==> config.mk <==
export PLATFORM = ihp-sg13g2
export DESIGN_NAME = mcp_bus_sync_rx
export DESIGN_NICKNAME = d
export VERILOG_FILES = /design/src/rtl/mcp_bus_sync_rx.sv
export SDC_FILE = /design/constraint.sdc
export NUM_CORES = 1
export LEC_CHECK = 0
export ABC_AREA = 1
export BUFFER_PORTS_ARGS = -buffer_cell sg13g2_buf_2
export CAP_MARGIN = 20
export CORE_AREA = 18 18 81 84
export CTS_BUF_LIST = sg13g2_buf_2 sg13g2_buf_4 sg13g2_buf_8
export CTS_CLUSTER_SIZE = 8
export DETAILED_ROUTE_END_ITERATION = 10
export DIE_AREA = 0 0 99 102
export GPL_TIMING_DRIVEN = 0
export PLACE_DENSITY = 0.41
export REMOVE_ABC_BUFFERS = 1
export SYNTH_ARGS = -nofsm -noshare
export SYNTH_HDL_FRONTEND = slang
export SYNTH_SLANG_ARGS = --single-unit
==> constraint.sdc <==
create_clock -name clk -period 1.25 [get_ports clk]
set_input_delay 0.1875 -clock clk [delete_from_list [all_inputs] [get_ports clk]]
set_output_delay 0.1875 -clock clk [all_outputs]
set_load 0.01 [all_outputs]
==> src/rtl/mcp_bus_sync_rx.sv <==
// rtl/mcp_bus_sync_rx.sv - destination-side controller of a multi-cycle-path bus synchronizer
//
// Purpose:
//   Consumes a request toggle that has already passed through a two-flop
//   synchronizer. It captures the quasi-static source bus and presents the
//   word on a valid/ready interface. It returns an acknowledge toggle to the
//   source domain, and flags requests that arrive while a word is still held.
//
// Ports:
//   clk          destination-domain clock
//   rst          asynchronous active-low reset, clears all state
//   req_sync     request toggle level, already synchronized into clk
//   bus_in       source bus, quasi-static while a request is outstanding
//   out_ready    downstream ready
//   overrun_clr  synchronous clear of the sticky overrun flag
//   out_data     captured word
//   out_valid    out_data holds an unconsumed word (HOLD state)
//   ack_tgl      acknowledge toggle level back to the source domain
//   overrun      sticky: request edge seen while a word was held
//   busy         high in HOLD state (same bit as out_valid)
module mcp_bus_sync_rx #(
  parameter int width    = 4,
  parameter bit ack_mode = 1'b0
) (
  input  logic             clk,
  input  logic             rst,
  input  logic             req_sync,
  input  logic [width-1:0] bus_in,
  input  logic             out_ready,
  input  logic             overrun_clr,
  output logic [width-1:0] out_data,
  output logic             out_valid,
  output logic             ack_tgl,
  output logic             overrun,
  output logic             busy
);

  typedef enum logic {IDLE = 1'b0, HOLD = 1'b1} state_t;

  state_t             state_q;
  logic               req_q;
  logic [width-1:0]   data_q;
  logic               ack_q;
  logic               overrun_q;
  logic               req_edge;

  // Each toggle of the request level, of either polarity, is one request.
  assign req_edge = req_sync ^ req_q;

  always_ff @(posedge clk or negedge rst) begin
    if (!rst) begin
      state_q   <= IDLE;
      req_q     <= 1'b0;
      data_q    <= '0;
      ack_q     <= 1'b0;
      overrun_q <= 1'b0;
    end else begin
      // The edge is always consumed, even when the request is dropped.
      req_q <= req_sync;

      // Set has priority over clear, so no violation is lost.
      if (req_edge && (state_q == HOLD)) begin
        overrun_q <= 1'b1;
      end else if (overrun_clr) begin
        overrun_q <= 1'b0;
      end

      case (state_q)
        IDLE: begin
          if (req_edge) begin
            data_q  <= bus_in;
            state_q <= HOLD;
            if (ack_mode) begin
              ack_q <= ~ack_q;
            end
          end
        end
        HOLD: begin
          // An edge arriving here is dropped; a transfer in the same cycle
          // still completes normally.
          if (out_ready) begin
            state_q <= IDLE;
            if (!ack_mode) begin
              ack_q <= ~ack_q;
            end
          end
        end
        default: state_q <= IDLE;
      endcase
    end
  end

  assign out_data  = data_q;
  assign out_valid = (state_q == HOLD);
  assign busy      = (state_q == HOLD);
  assign ack_tgl   = ack_q;
  assign overrun   = overrun_q;

endmodule
# Yosys cells after proc, flatten, opt, wreduce, memory -nomap -nowiden
# Cells that the tools add are included.
# W data, S select, Z words.
dict set report classes {
  n_reduce_logical 4
  n_bitwise 3
  mux 5
}
# cell count
set ops {}
lappend ops {{$mux W1} 4}
lappend ops {{$reduce_and A2 Y1} 2}
lappend ops {{$not A1 Y1} 2}
lappend ops {{$pmux W1 S2} 1}
lappend ops {{$reduce_bool A2 Y1} 1}
lappend ops {{$logic_and A1 B1 Y1} 1}
lappend ops {{$xor A1 B1 Y1} 1}
dict set report totals {
  out_inout_bits 8
  reg_bits 8
}

# Logic depth before layout (Yosys ltp)
# Gate-level depths: netlist of the first run.
dict set report depth {
  depth_word 3
  mapped_depth 5
  ltp_nobuf 5
}

# Worst setup path before layout of the first run
# No wires, ideal clock.
dict set report synth_timing {
  path_type {register to register}
  startpoint {register req_q}
  endpoint {register data_q[0] (netlist: out_data[0])}
  synth_period_minus_slack_ns 0.634
  path_buffers 0
  arrival_time_ns 0.514
  path_stages_with_launch 6
  path_slack_ns 0.616
  required_time_ns 1.130
  setup_ns 0.120
  path_cell_list {dfrbpq_1 inv_4 nand2_2 nand3_1 nand2_1 nand2_1}
}
dict set report synth_via {
  elab_chain_len 2
}
# item line
set synth_rtl {}
lappend synth_rtl {{from (decl)} 41} ;# logic req_q;
lappend synth_rtl {{from (signal assigned)} 59} ;# req_q <= req_sync;
lappend synth_rtl {{$xor A1 B1 Y1} 48} ;# assign req_edge = req_sync ^ req_q;
lappend synth_rtl {{$reduce_and A2 Y1 (no source line)} n/a}
lappend synth_rtl {{to (signal assigned)} 71} ;# data_q <= bus_in;
lappend synth_rtl {{to (decl)} 42} ;# logic [width-1:0] data_q;
# Every way passes these cells.
# A chain may end at the register's enable or synchronous reset.

# Worst setup path in the final report of the first run
# Same ends and word-level chain as after synthesis.

==> impl_results.rst, run 1 <==
.. list-table::
   :header-rows: 1

   * - Metric
     - Value
   * - Result of the run
     - complete, no violations
   * - Tap cell count
     - 0
   * - Placement Rows
     - 17
   * - Final period util
     - between 60% and 70%
   * - Number of antenna violations at the first check in global routing
     - 0
   * - Antenna diode instance count
     - 0
   * - Power per unit of standard cell area
     - approximately 900 nW/um^2
   * - Post-Layout Inst Area
     - between 700 and 800 um^2
   * - Critical-path maximum fanout
     - 6
   * - Top library cells by usage in the layout, fill and taps aside
     - 19 x buf_2, 9 x nand2_1, 8 x dfrbpq_1, 4 x nand4_1
   * - Placed inst area
     - between 700 and 800 um^2
   * - Wirelength per Cell
     - around 26 um
   * - Synthesized instance count
     - 33
   * - Post-Route Skew
     - about 1.8 ps
   * - Origin of the critical flop-to-flop path
     - req_q$_DFF_PN0_
   * - Die Span X
     - roughly 99 um
   * - R2r worst-path depth
     - 5
   * - Int Power
     - about 540 uW
   * - Total leakage power
     - 203 nW
   * - Slew of the pin with the lowest slew margin
     - roughly 200 ps
   * - Path type of the worst setup path
     - reg2reg
   * - Class of the tightest hold or removal check
     - in2reg
   * - Number of max-slew violations in the final report
     - 0
   * - First-pass GRT wire length
     - 2030 um
   * - Data arrival, critical path
     - about 800 ps
   * - Synth top area cells
     - dfrbpq_1 64%, nand2_1 11%, nand4_1 7.1%
   * - Clock power share
     - about 14%
   * - Most common cell after layout, fill and taps aside
     - buf_2
   * - Number of synthesized register bits
     - 8
   * - Total of buffers placed on input and output ports
     - 16
   * - Cell taking the most area after synthesis
     - dfrbpq_1
   * - Die Area
     - 10100 um^2
   * - # resized after CTS
     - 0
   * - Slew headroom
     - between 90% and 100%
   * - Cell Area, Synth
     - ~610 um^2
   * - Clock tree from TritonCTS
     - built
   * - Effective utilization at floorplan
     - between 10% and 20%
   * - Remaining global-route overflow
     - 0
   * - Number of failing setup endpoints in the final timing report
     - 0
   * - Drt via density
     - 5.24
   * - Root cell of the clock tree
     - buf_2
   * - TritonCTS sink count
     - 8
   * - Pin count of the biggest net entering global routing
     - 9
   * - Post-route worst hold slack
     - 145 ps
   * - FMAX
     - between 1 and 1.5 GHz
   * - Final-layout fill cell count
     - 301
   * - Cells on Worst Hold Path
     - 1
   * - Proportion of synthesized chip area in sequential cells
     - roughly 64%
   * - Number of H-tree levels
     - 1
   * - Chip height
     - approximately 100 um
   * - Startpoint Class
     - register
   * - Number of vias in the routed layout
     - approximately 270
   * - Top-Level Pins
     - 17
   * - Placeable Area
     - around 4000 um^2
   * - Endpoint kind of the worst setup timing path
     - register
   * - 1st-iter DRT viols
     - 26
   * - Synth Warn #
     - 1
   * - DRC Markers
     - 0
   * - Vias in the first global route
     - between 300 and 400
   * - Shortest period the worst path allows
     - about 760 ps
   * - Fin. Hold Viols
     - 0
   * - Launch point of the worst path
     - req_q$_DFF_PN0_
   * - Post-CTS setup-driven buffer insertion count
     - 0
   * - Average instance area after synthesis
     - around 19 um^2
   * - Nets
     - 62
   * - Proportion of layout cells with a drive suffix above 1
     - 47.1%
   * - Proportion of netlist area held by the largest area contributor
     - 64.1%
   * - Synth-to-Final Area Change
     - 27.0%
   * - Share of total power in combinational logic
     - just under 20%
   * - Total track usage
     - ~2.0%
   * - Setup TNS Final
     - 0 ps
   * - Buffers from clock root to sink, at most
     - 2
   * - RSZ-0062 raised after global routing
     - no
   * - Net switching power of the design
     - 145 uW
   * - Number of max-fanout violations in the final report
     - 0
   * - Clock Latency Late Sink
     - ~150 ps
   * - Endpoint required time on the critical path
     - about 1300 ps
   * - Number of antenna-violating nets in the routed design
     - 0
   * - Sequential share of power
     - between 60% and 70%
   * - Cell variety after synth
     - 11
   * - Wirelength, routed
     - ~1300 um
   * - Switching power as a share of total power
     - 21.0%
   * - Drt first pass iters
     - 2
   * - Total half-perimeter wirelength after legalization and detailed placement
     - between 1000 and 1500 um
   * - Beginning of the worst hold path
     - req_sync
   * - Clock buffer count from CTS
     - 3
   * - Weighted congestion reported at the end of routability-driven placement
     - between 0.4 and 0.5
   * - Hold buffer count at cts
     - 0
   * - Peak supply drop
     - 2.66 mV
   * - CTS clock-pin slew for the worst setup and hold paths
     - about 50 ps
   * - Max-cap violations
     - 0
-- sequential cells by signal, indices dropped and copies added, names as in the netlist --
name,cells
req_q,1
out_data,4
overrun,1
ack_tgl,1
busy,1
-- worst paths after layout --
check,end,slack [ps]
setup reg to reg,out_data[0]$_DFFE_PN0P_,490
hold reg to reg,ack_tgl$_DFFE_PN0P_,290
max in group asynchronous,out_data[3]$_DFFE_PN0P_,930
setup / recovery,out_data[0]$_DFFE_PN0P_,490
hold / removal,req_q$_DFF_PN0_,140
min in group asynchronous,out_data[1]$_DFFE_PN0P_,290
-- per-stage QoR --
stage / worst slack, ps / std cells / util (%) / total power [mW]
CTS: 479 / 51 / 19.4 / 0.705
finish: 487 / 51 / 19.4 / 0.690
floorplan: 590 / 32 / - / 0.519
global route: 383 / 51 / 19.4 / 0.737
detailed placement: 457 / 48 / 18.7 / 0.602
global placement: 468 / 48 / 18.7 / 0.600
-- power by group through the flow --
stage	Clock (mW)	Combinational (mW)	Sequential [mW]
final	0.0989	0.135	0.456
after global routing	0.116	0.158	0.462
after CTS	0.105	0.142	0.457
after detailed placement	0	0.141	0.462
after global placement	0	0.139	0.461
after floorplan	0	0.0449	0.474
-- routing by layer --
layer	up-vias	track usage (%)	part of all wire, %	wire (um)
Metal4	0	0	0	0
Metal5	-	0	0	0
Metal3	0	3.83	52	687
Metal2	117	4.18	48	636
Metal1	150	-	-	-
-- cell usage after synthesis, drive strengths merged --
library cell,n
o21ai,2
xnor2,1
nand2,11
dfrbpq,8
nand3,2
buf,1
inv,4
nand4,4
-- critical path, cell delays in order, from the launching register on --
cell      delay, ps
dfrbpq_1        220
inv_4            30
nand2_2          60
nand3_1         200
nand2_1          70
nand2_1          60
-- cell families (layout without fill, tap and decap cells) --
logic type,count (synthesis),after routing,share of synthesized area (%)
compound gates,2,2,2.97
xor+xnor,1,1,2.37
buf+inv,5,23,6.23
flops,8,8,64.1
simple gates,17,17,24.3
-- layout make-up --
cell class              count  area, um^2  area share [%]
clock buffers               3        27.2            3.50
repair buffers             16         145            18.7
inverters                   4        30.8            3.97
multi-input cells          20         181            23.4
flip-flops and latches      8         392            50.5
Power figures use the tool's default switching activity.
==> run 2, diff against run 1 <==
==> constraint.sdc (replaced) <==
create_clock -name clk -period 0.8 [get_ports clk]
set_input_delay 0.12 -clock clk [delete_from_list [all_inputs] [get_ports clk]]
set_output_delay 0.12 -clock clk [all_outputs]
set_load 0.01 [all_outputs]
==> run 2 against run 1 <==
Global-route usage unchanged; power up 57%; flip-flop and latch count did not move; critical path depth is the same; wire length increased by 0.91%; sequential power rose by 56%; clock power rose by 56%; final area rose by 1.9%; sequential share of layout area decreased by 0.93 points; fmax up 6.8%; first-iteration DRC count fell by 23%; non-clock buffer count up 1; critical endpoint unchanged; largest cell class unchanged; highest routed layer unchanged.
==> impl_results.rst, run 2 (synthesis gave the netlist of run 1 again) <==
.. list-table::
   :header-rows: 1

   * - Metric
     - Value
   * - Synth-to-Final Area Change
     - 29.4% (was 27.0%)
   * - Post-Route Skew
     - 1.91 ps (was 1.77 ps)
   * - DRC Markers
     - 0 (unchanged)
   * - CTS clock-pin slew for the worst setup and hold paths
     - 50 ps (about the same)
   * - Slew headroom
     - 95.3% (was 91.9%)
   * - Area taken by multi-input logic gates
     - 181 um^2 (unchanged)
   * - Endpoint of the lowest-slack register-to-register path
     - out_data[0]$_DFFE_PN0P_ (unchanged)
   * - Die Span X
     - 99 um (unchanged)
   * - Origin of the critical flop-to-flop path
     - req_q$_DFF_PN0_ (unchanged)
   * - Worst hold endpoint
     - req_q$_DFF_PN0_ (unchanged)
   * - Cells on Worst Hold Path
     - 1 (unchanged)
   * - Sum of Metal4 wire segment lengths after detailed routing
     - 0 um (unchanged)
   * - Int Power
     - 858 uW (was 545 uW)
   * - Number of max-fanout violations in the final report
     - 0 (unchanged)
   * - Wirelength per Cell
     - 25.7 um (was 25.9 um)
   * - Worst reg-to-reg setup slack
     - 90 ps (was 490 ps)
   * - Setup TNS Final
     - 0 ps (unchanged)
   * - Placed inst area
     - 749 um^2 (unchanged)
   * - Shortest period the worst path allows
     - 714 ps (was 763 ps)
   * - Wirelength, routed
     - 1340 um (was 1320 um)
   * - TritonCTS sink count
     - 8 (unchanged)
   * - Class of the tightest hold or removal check
     - in2reg (unchanged)
   * - Slew of the pin with the lowest slew margin
     - 117 ps (was 204 ps)
   * - First-pass GRT wire length
     - 2030 um (unchanged)
   * - Share of total power in combinational logic
     - 20.2% (was 19.6%)
   * - Root cell of the clock tree
     - buf_2 (unchanged)
   * - Remaining global-route overflow
     - 0 (unchanged)
   * - Metal2 global-route usage
     - 4.18% (unchanged)
   * - FMAX
     - 1.40 GHz (was 1.31 GHz)
   * - Path type of the worst setup path
     - reg2reg (unchanged)
   * - RSZ-0062 raised after global routing
     - no (unchanged)
   * - Fin. Hold Viols
     - 0 (unchanged)
   * - Drt via density
     - 5.31 (was 5.24)
   * - Final-layout fill cell count
     - 300 (was 301)
   * - Top-Level Pins
     - 17 (unchanged)
   * - Antenna diode instance count
     - 0 (unchanged)
   * - Clock power share
     - 14.2% (was 14.3%)
   * - Chip height
     - 102 um (unchanged)
   * - Number of antenna violations at the first check in global routing
     - 0 (unchanged)
   * - Post-Layout Inst Area
     - 791 um^2 (was 777 um^2)
   * - Clock tree from TritonCTS
     - built (unchanged)
   * - Most common cell after layout, fill and taps aside
     - buf_2 (unchanged)
   * - R2r worst-path depth
     - 5 (unchanged)
   * - Drt first pass iters
     - 2 (unchanged)
   * - Net switching power of the design
     - 228 uW (was 145 uW)
   * - Number of antenna-violating nets in the routed design
     - 0 (unchanged)
   * - Vias in the first global route
     - 304 (unchanged)
   * - Switching power as a share of total power
     - 21.0% (about the same)
   * - Proportion of layout cells with a drive suffix above 1
     - 48.1% (was 47.1%)
   * - Total track usage
     - 2.00% (unchanged)
   * - Peak supply drop
     - 4.38 mV (was 2.66 mV)
   * - Worst setup timing slack at the placement stage
     - 55.1 ps (was 457 ps)
   * - Data arrival, critical path
     - 750 ps (was 800 ps)
   * - Placeable Area
     - 4010 um^2 (unchanged)
   * - Tap cell count
     - 0 (unchanged)
   * - Beginning of the worst hold path
     - req_sync (unchanged)
   * - Endpoint required time on the critical path
     - 830 ps (was 1280 ps)
   * - Nets
     - 63 (was 62)
   * - Total of buffers placed on input and output ports
     - 16 (unchanged)
   * - Die Area
     - 10100 um^2 (unchanged)
   * - Top library cells by usage in the layout, fill and taps aside
     - 19 x buf_2, 9 x nand2_1, 8 x dfrbpq_1, 4 x nand4_1 (unchanged)
   * - Final period util
     - 89.2% (was 61.0%)
   * - 1st-iter DRT viols
     - 20 (was 26)
   * - Max-cap violations
     - 0 (unchanged)
   * - Clock buffer count from CTS
     - 3 (unchanged)
   * - Max FFs per register
     - 4 (unchanged)
   * - Power per unit of standard cell area
     - 1370 nW/um^2 (was 889 nW/um^2)
   * - Metal4 routing resource usage after global routing
     - 0% (unchanged)
   * - Critical-path maximum fanout
     - 6 (unchanged)
   * - Number of failing setup endpoints in the final timing report
     - 0 (unchanged)
   * - Result of the run
     - complete, no violations (unchanged)
   * - Startpoint Class
     - register (unchanged)
   * - Metal3 wire len
     - 698 um (was 687 um)
   * - Area taken by flip-flops and latches
     - 392 um^2 (unchanged)
   * - Sequential share of power
     - 65.6% (was 66.0%)
   * - Final cell count without fillers
     - 52 (was 51)
   * - Clock Latency Late Sink
     - 150 ps (about the same)
   * - Most Crowded Layer GR
     - Metal2 (unchanged)
   * - Number of vias in the routed layout
     - 276 (was 267)
   * - Effective utilization at floorplan
     - 15.2% (unchanged)
   * - Endpoint kind of the worst setup timing path
     - register (unchanged)
   * - Buffers from clock root to sink, at most
     - 2 (unchanged)
   * - Number of H-tree levels
     - 1 (unchanged)
   * - Weighted congestion reported at the end of routability-driven placement
     - 0.459 (unchanged)
   * - Total half-perimeter wirelength after legalization and detailed placement
     - 1060 um (unchanged)
   * - Placement Rows
     - 17 (unchanged)
   * - Post-route worst hold slack
     - 77.2 ps (was 145 ps)
   * - Total leakage power
     - 202 nW (was 203 nW)
   * - Routed length on Metal2
     - 636 um (unchanged)
   * - Slack of the critical path
     - 86.2 ps (was 487 ps)
   * - # placed instances
     - 48 (unchanged)
   * - Global-route track usage on Metal3
     - 3.83% (unchanged)
   * - Number of max-slew violations in the final report
     - 0 (unchanged)
   * - Pin count of the biggest net entering global routing
     - 9 (unchanged)
==> run 2: cell type report <==
type,count,share of cell area [%]
Clock buffer,3,3.44
Sequential cell,8,49.5
Multi-Input combinational cell,20,22.9
Timing Repair Buffer,17,20.2
Inverter,4,3.90
==> run 2: worst max-delay path, cell delays in order (launching register included) <==
cell	delay, ps
dfrbpq_1	220
nand2_2	110
nand3_1	70
buf_4	110
nand2_1	50
nand2_1	40
==> run 2: what timing repair did <==
action | CTS | global route
hold buffers | 0 | 0
setup buffers | 0 | 1
setup endpoints to repair | 0 | 4
resized for setup | 0 | 0
==> run 2: worst max path at each step <==
stage,start,endpoint,slack (ps),depth (start not counted)
2_1_floorplan,busy$_DFF_PN0_,out_data[0]$_DFFE_PN0P_,140,4
3_3_place_gp,req_q$_DFF_PN0_,out_data[1]$_DFFE_PN0P_,70,5
3_5_place_dp,req_q$_DFF_PN0_,out_data[1]$_DFFE_PN0P_,60,5
4_1_cts,req_q$_DFF_PN0_,out_data[0]$_DFFE_PN0P_,30,5
5_1_grt,req_q$_DFF_PN0_,out_data[0]$_DFFE_PN0P_,6,5
6_report,req_q$_DFF_PN0_,out_data[0]$_DFFE_PN0P_,90,5
==> run 2: metal layers <==
metal   part of all wire [%]  vias up
Metal2                    48      124
Metal3                    52        0
Metal1                     -      152
Metal4                     0        0
Metal5                     0        -
==> run 2: metrics by stage <==
stage	utilization (%)	total power, mW
after floorplan	-	0.811
after global routing	19.7	1.16
after global placement	18.7	0.937
after detailed placement	18.7	0.941
final	19.7	1.09
after CTS	19.4	1.10
==> run 2: power by group through the flow <==
stage	Sequential [mW]	Clock (mW)	Combinational [mW]
after detailed placement	0.721	0	0.220
after global placement	0.720	0	0.217
after global routing	0.723	0.182	0.255
after floorplan	0.741	0	0.0702
after CTS	0.714	0.165	0.222
final	0.713	0.154	0.220
==> run 3, diff against run 2 <==
--- a/config.mk
+++ b/config.mk
@@ -6,7 +6,7 @@
 export NUM_CORES = 1
 export LEC_CHECK = 0
 export ABC_AREA = 1
-export BUFFER_PORTS_ARGS = -buffer_cell sg13g2_buf_2
+export BUFFER_PORTS_ARGS = -buffer_cell sg13g2_buf_1
 export CAP_MARGIN = 20
 export CORE_AREA = 18 18 81 84
 export CTS_BUF_LIST = sg13g2_buf_2 sg13g2_buf_4 sg13g2_buf_8
==> run 3 against run 2 <==
Flip-flop and latch count is the same; cell count is the same; final area shrank 3.7%; utilization shrank 0.72 points; combinational power shrank 13%; worst setup slack lost 20 ps; critical path type unchanged; critical endpoint unchanged; largest power group unchanged; highest routed layer is now Metal4.
==> impl_results.rst, run 3 (synthesis gave the netlist of run 1 again) <==
.. list-table::
   :header-rows: 1

   * - Metric
     - Value
   * - Switching power as a share of total power
     - 21.5% (was 21.0%)
   * - Share of total power in combinational logic
     - 18.1% (was 20.2%)
   * - Number of failing setup endpoints in the final timing report
     - 0 (unchanged)
   * - TritonCTS sink count
     - 8 (unchanged)
   * - Net switching power of the design
     - 227 uW (was 228 uW)
   * - Crit path buf inv count
     - 1 (unchanged)
   * - First-pass GRT wire length
     - 2050 um (was 2030 um)
   * - Worst hold endpoint
     - req_q$_DFF_PN0_ (unchanged)
   * - Post-Route Skew
     - 0.598 ps (was 1.91 ps)
   * - Highest cell delay on the worst timing path
     - 220 ps (about the same)
   * - Worst setup timing slack at the placement stage
     - 23.3 ps (was 55.1 ps)
   * - Effective utilization at floorplan
     - 15.2% (unchanged)
   * - Total leakage power
     - 202 nW (about the same)
   * - Peak supply drop
     - 5.52 mV (was 4.38 mV)
   * - Number of vias in the routed layout
     - 271 (was 276)
   * - Endpoint required time on the critical path
     - 830 ps (about the same)
   * - Vias in the first global route
     - 301 (was 304)
   * - Clock buffer count from CTS
     - 3 (unchanged)
   * - Max-cap violations
     - 0 (unchanged)
   * - Fin. Hold Viols
     - 0 (unchanged)
   * - Clock Latency Late Sink
     - 150 ps (about the same)
   * - Final period util
     - 91.7% (was 89.2%)
   * - Slew of the pin with the lowest slew margin
     - 235 ps (was 117 ps)
   * - R2r worst-path depth
     - 5 (unchanged)
   * - Top-Level Pins
     - 17 (unchanged)
   * - Remaining global-route overflow
     - 0 (unchanged)
   * - Number of antenna violations at the first check in global routing
     - 0 (unchanged)
   * - Critical-path maximum fanout
     - 6 (unchanged)
   * - # resized after CTS
     - 0 (unchanged)
   * - DRC Markers
     - 0 (unchanged)
   * - Data arrival, critical path
     - 760 ps (was 750 ps)
   * - Drt via density
     - 5.21 (was 5.31)
   * - Shortest period the worst path allows
     - 734 ps (was 714 ps)
   * - Die Area
     - 10100 um^2 (unchanged)
   * - Post-Route Utilization
     - 19.0% (was 19.7%)
   * - Root cell of the clock tree
     - buf_2 (unchanged)
   * - Clock power share
     - 14.7% (was 14.2%)
   * - Cells on Worst Hold Path
     - 1 (unchanged)
   * - Wirelength per Cell
     - 25.6 um (was 25.7 um)
   * - Number of max-slew violations in the final report
     - 0 (unchanged)
   * - Slack of the critical path
     - 66.1 ps (was 86.2 ps)
   * - Sequential share of power
     - 67.2% (was 65.6%)
   * - Proportion of layout cells with a drive suffix above 1
     - 17.3% (was 48.1%)
   * - Routed length on Metal2
     - 656 um (was 636 um)
   * - Number of max-fanout violations in the final report
     - 0 (unchanged)
   * - Number of H-tree levels
     - 1 (unchanged)
   * - CTS clock-pin slew for the worst setup and hold paths
     - 50 ps (about the same)
   * - Placeable Area
     - 4010 um^2 (unchanged)
   * - Dominant cell type by count on the critical path
     - nand2_1 (unchanged)
   * - Weighted congestion reported at the end of routability-driven placement
     - 0.459 (about the same)
   * - Origin of the critical flop-to-flop path
     - req_q$_DFF_PN0_ (unchanged)
   * - Drt first pass iters
     - 4 (was 2)
   * - Wirelength, routed
     - 1330 um (was 1340 um)
   * - Sum of Metal4 wire segment lengths after detailed routing
     - 1 um (was 0 um)
   * - Metal3 wire len
     - 675 um (was 698 um)
   * - Nets
     - 63 (unchanged)
   * - Crit-path leading delay family
     - simple AND/OR/NAND/NOR gates (unchanged)
   * - Total track usage
     - 2.03% (was 2.00%)
   * - Antenna diode instance count
     - 0 (unchanged)
   * - Synth-to-Final Area Change
     - 24.6% (was 29.4%)
   * - FMAX
     - 1.36 GHz (was 1.40 GHz)
   * - 1st-iter DRT viols
     - 38 (was 20)
   * - Power per unit of standard cell area
     - 1390 nW/um^2 (was 1370 nW/um^2)
   * - Slew headroom
     - 90.6% (was 95.3%)
   * - Hold buffer count at cts
     - 0 (unchanged)
   * - Path type of the worst setup path
     - reg2reg (unchanged)
   * - Clock tree from TritonCTS
     - built (unchanged)
   * - Worst reg-to-reg setup slack
     - 70 ps (was 90 ps)
   * - Total half-perimeter wirelength after legalization and detailed placement
     - 1080 um (was 1060 um)
   * - Result of the run
     - complete, no violations (unchanged)
   * - Most common cell after layout, fill and taps aside
     - buf_1 (was buf_2)
   * - Chip height
     - 102 um (unchanged)
   * - Startpoint Class
     - register (unchanged)
   * - Int Power
     - 832 uW (was 858 uW)
   * - Endpoint of the lowest-slack register-to-register path
     - out_data[0]$_DFFE_PN0P_ (unchanged)
   * - Post-CTS setup-driven buffer insertion count
     - 0 (unchanged)
   * - Tap cell count
     - 0 (unchanged)
   * - Class of the tightest hold or removal check
     - in2reg (unchanged)
   * - Number of antenna-violating nets in the routed design
     - 0 (unchanged)
   * - Cell-by-cell trace of the critical path
     - nand2_2 -> nand3_1 -> buf_4 -> nand2_1 -> nand2_1 (unchanged)
   * - Die Span X
     - 99 um (unchanged)
   * - Buffers from clock root to sink, at most
     - 2 (unchanged)
   * - Total of buffers placed on input and output ports
     - 16 (unchanged)
   * - Beginning of the worst hold path
     - req_sync (unchanged)
   * - Pin count of the biggest net entering global routing
     - 9 (unchanged)
   * - Max FFs per register
     - 4 (unchanged)
   * - Top library cells by usage in the layout, fill and taps aside
     - 16 x buf_1, 9 x nand2_1, 8 x dfrbpq_1, 4 x nand4_1, 3 x buf_2 (was 19 x buf_2, 9 x nand2_1, 8 x dfrbpq_1, 4 x nand4_1)
   * - Worst-path cell with the longest stage delay
     - dfrbpq_1 (unchanged)
   * - Placement Rows
     - 17 (unchanged)
   * - Endpoint kind of the worst setup timing path
     - register (unchanged)
## run 3: area by class of cell
class	count	area, um^2
inverter	4	30.8
fill	304	3250
clock buffer	3	27.2
sequential	8	392
timing repair buffer	17	131
multi-input combinational	20	181
## run 3: worst reg2reg max path, stage by stage (launching register included)
cell	delay, ps
dfrbpq_1	220
nand2_2	120
nand3_1	80
buf_4	110
nand2_1	50
nand2_1	40
## run 3: worst max path at each step
stage | cells past startpoint | to | slack [ps] | start
2_1_floorplan | 4 | out_data[0]$_DFFE_PN0P_ | 140 | busy$_DFF_PN0_
3_3_place_gp | 6 | out_data[1]$_DFFE_PN0P_ | 60 | req_sync
3_5_place_dp | 6 | out_data[0]$_DFFE_PN0P_ | 20 | req_sync
4_1_cts | 5 | out_data[0]$_DFFE_PN0P_ | 20 | req_q$_DFF_PN0_
5_1_grt | 5 | out_data[0]$_DFFE_PN0P_ | -7 | req_q$_DFF_PN0_
6_report | 5 | out_data[0]$_DFFE_PN0P_ | 70 | req_q$_DFF_PN0_
## run 3: layer usage
layer	share of wire (%)	vias up	track usage [%]
Metal4	0.075	0	0
Metal5	0	-	0
Metal2	49	117	4.47
Metal3	51	2	3.72
Metal1	-	152	-
## run 3: power by group through the flow
| stage | Sequential, mW | Combinational, mW | Clock (mW) |
|---|---|---|---|
| after floorplan | 0.741 | 0.0702 | 0 |
| after global placement | 0.718 | 0.191 | 0 |
| after detailed placement | 0.721 | 0.193 | 0 |
| after CTS | 0.714 | 0.193 | 0.164 |
| after global routing | 0.721 | 0.231 | 0.176 |
| final | 0.712 | 0.192 | 0.156 |
## run 3: stage by stage
stage / power [mW] / setup TNS [ps] / cell area (um^2) / instances / hold slack [ps]
6_report: 1.06 / 0 / 762 / 52 / 97.6
5_1_grt: 1.13 / -12.1 / 762 / 52 / 86.6
4_1_cts: 1.07 / 0 / 748 / 51 / 93.0
3_5_place_dp: 0.914 / 0 / 720 / 48 / 260
3_3_place_gp: 0.909 / 0 / 720 / 48 / 251
2_1_floorplan: 0.811 / 0 / 604 / 32 / 152
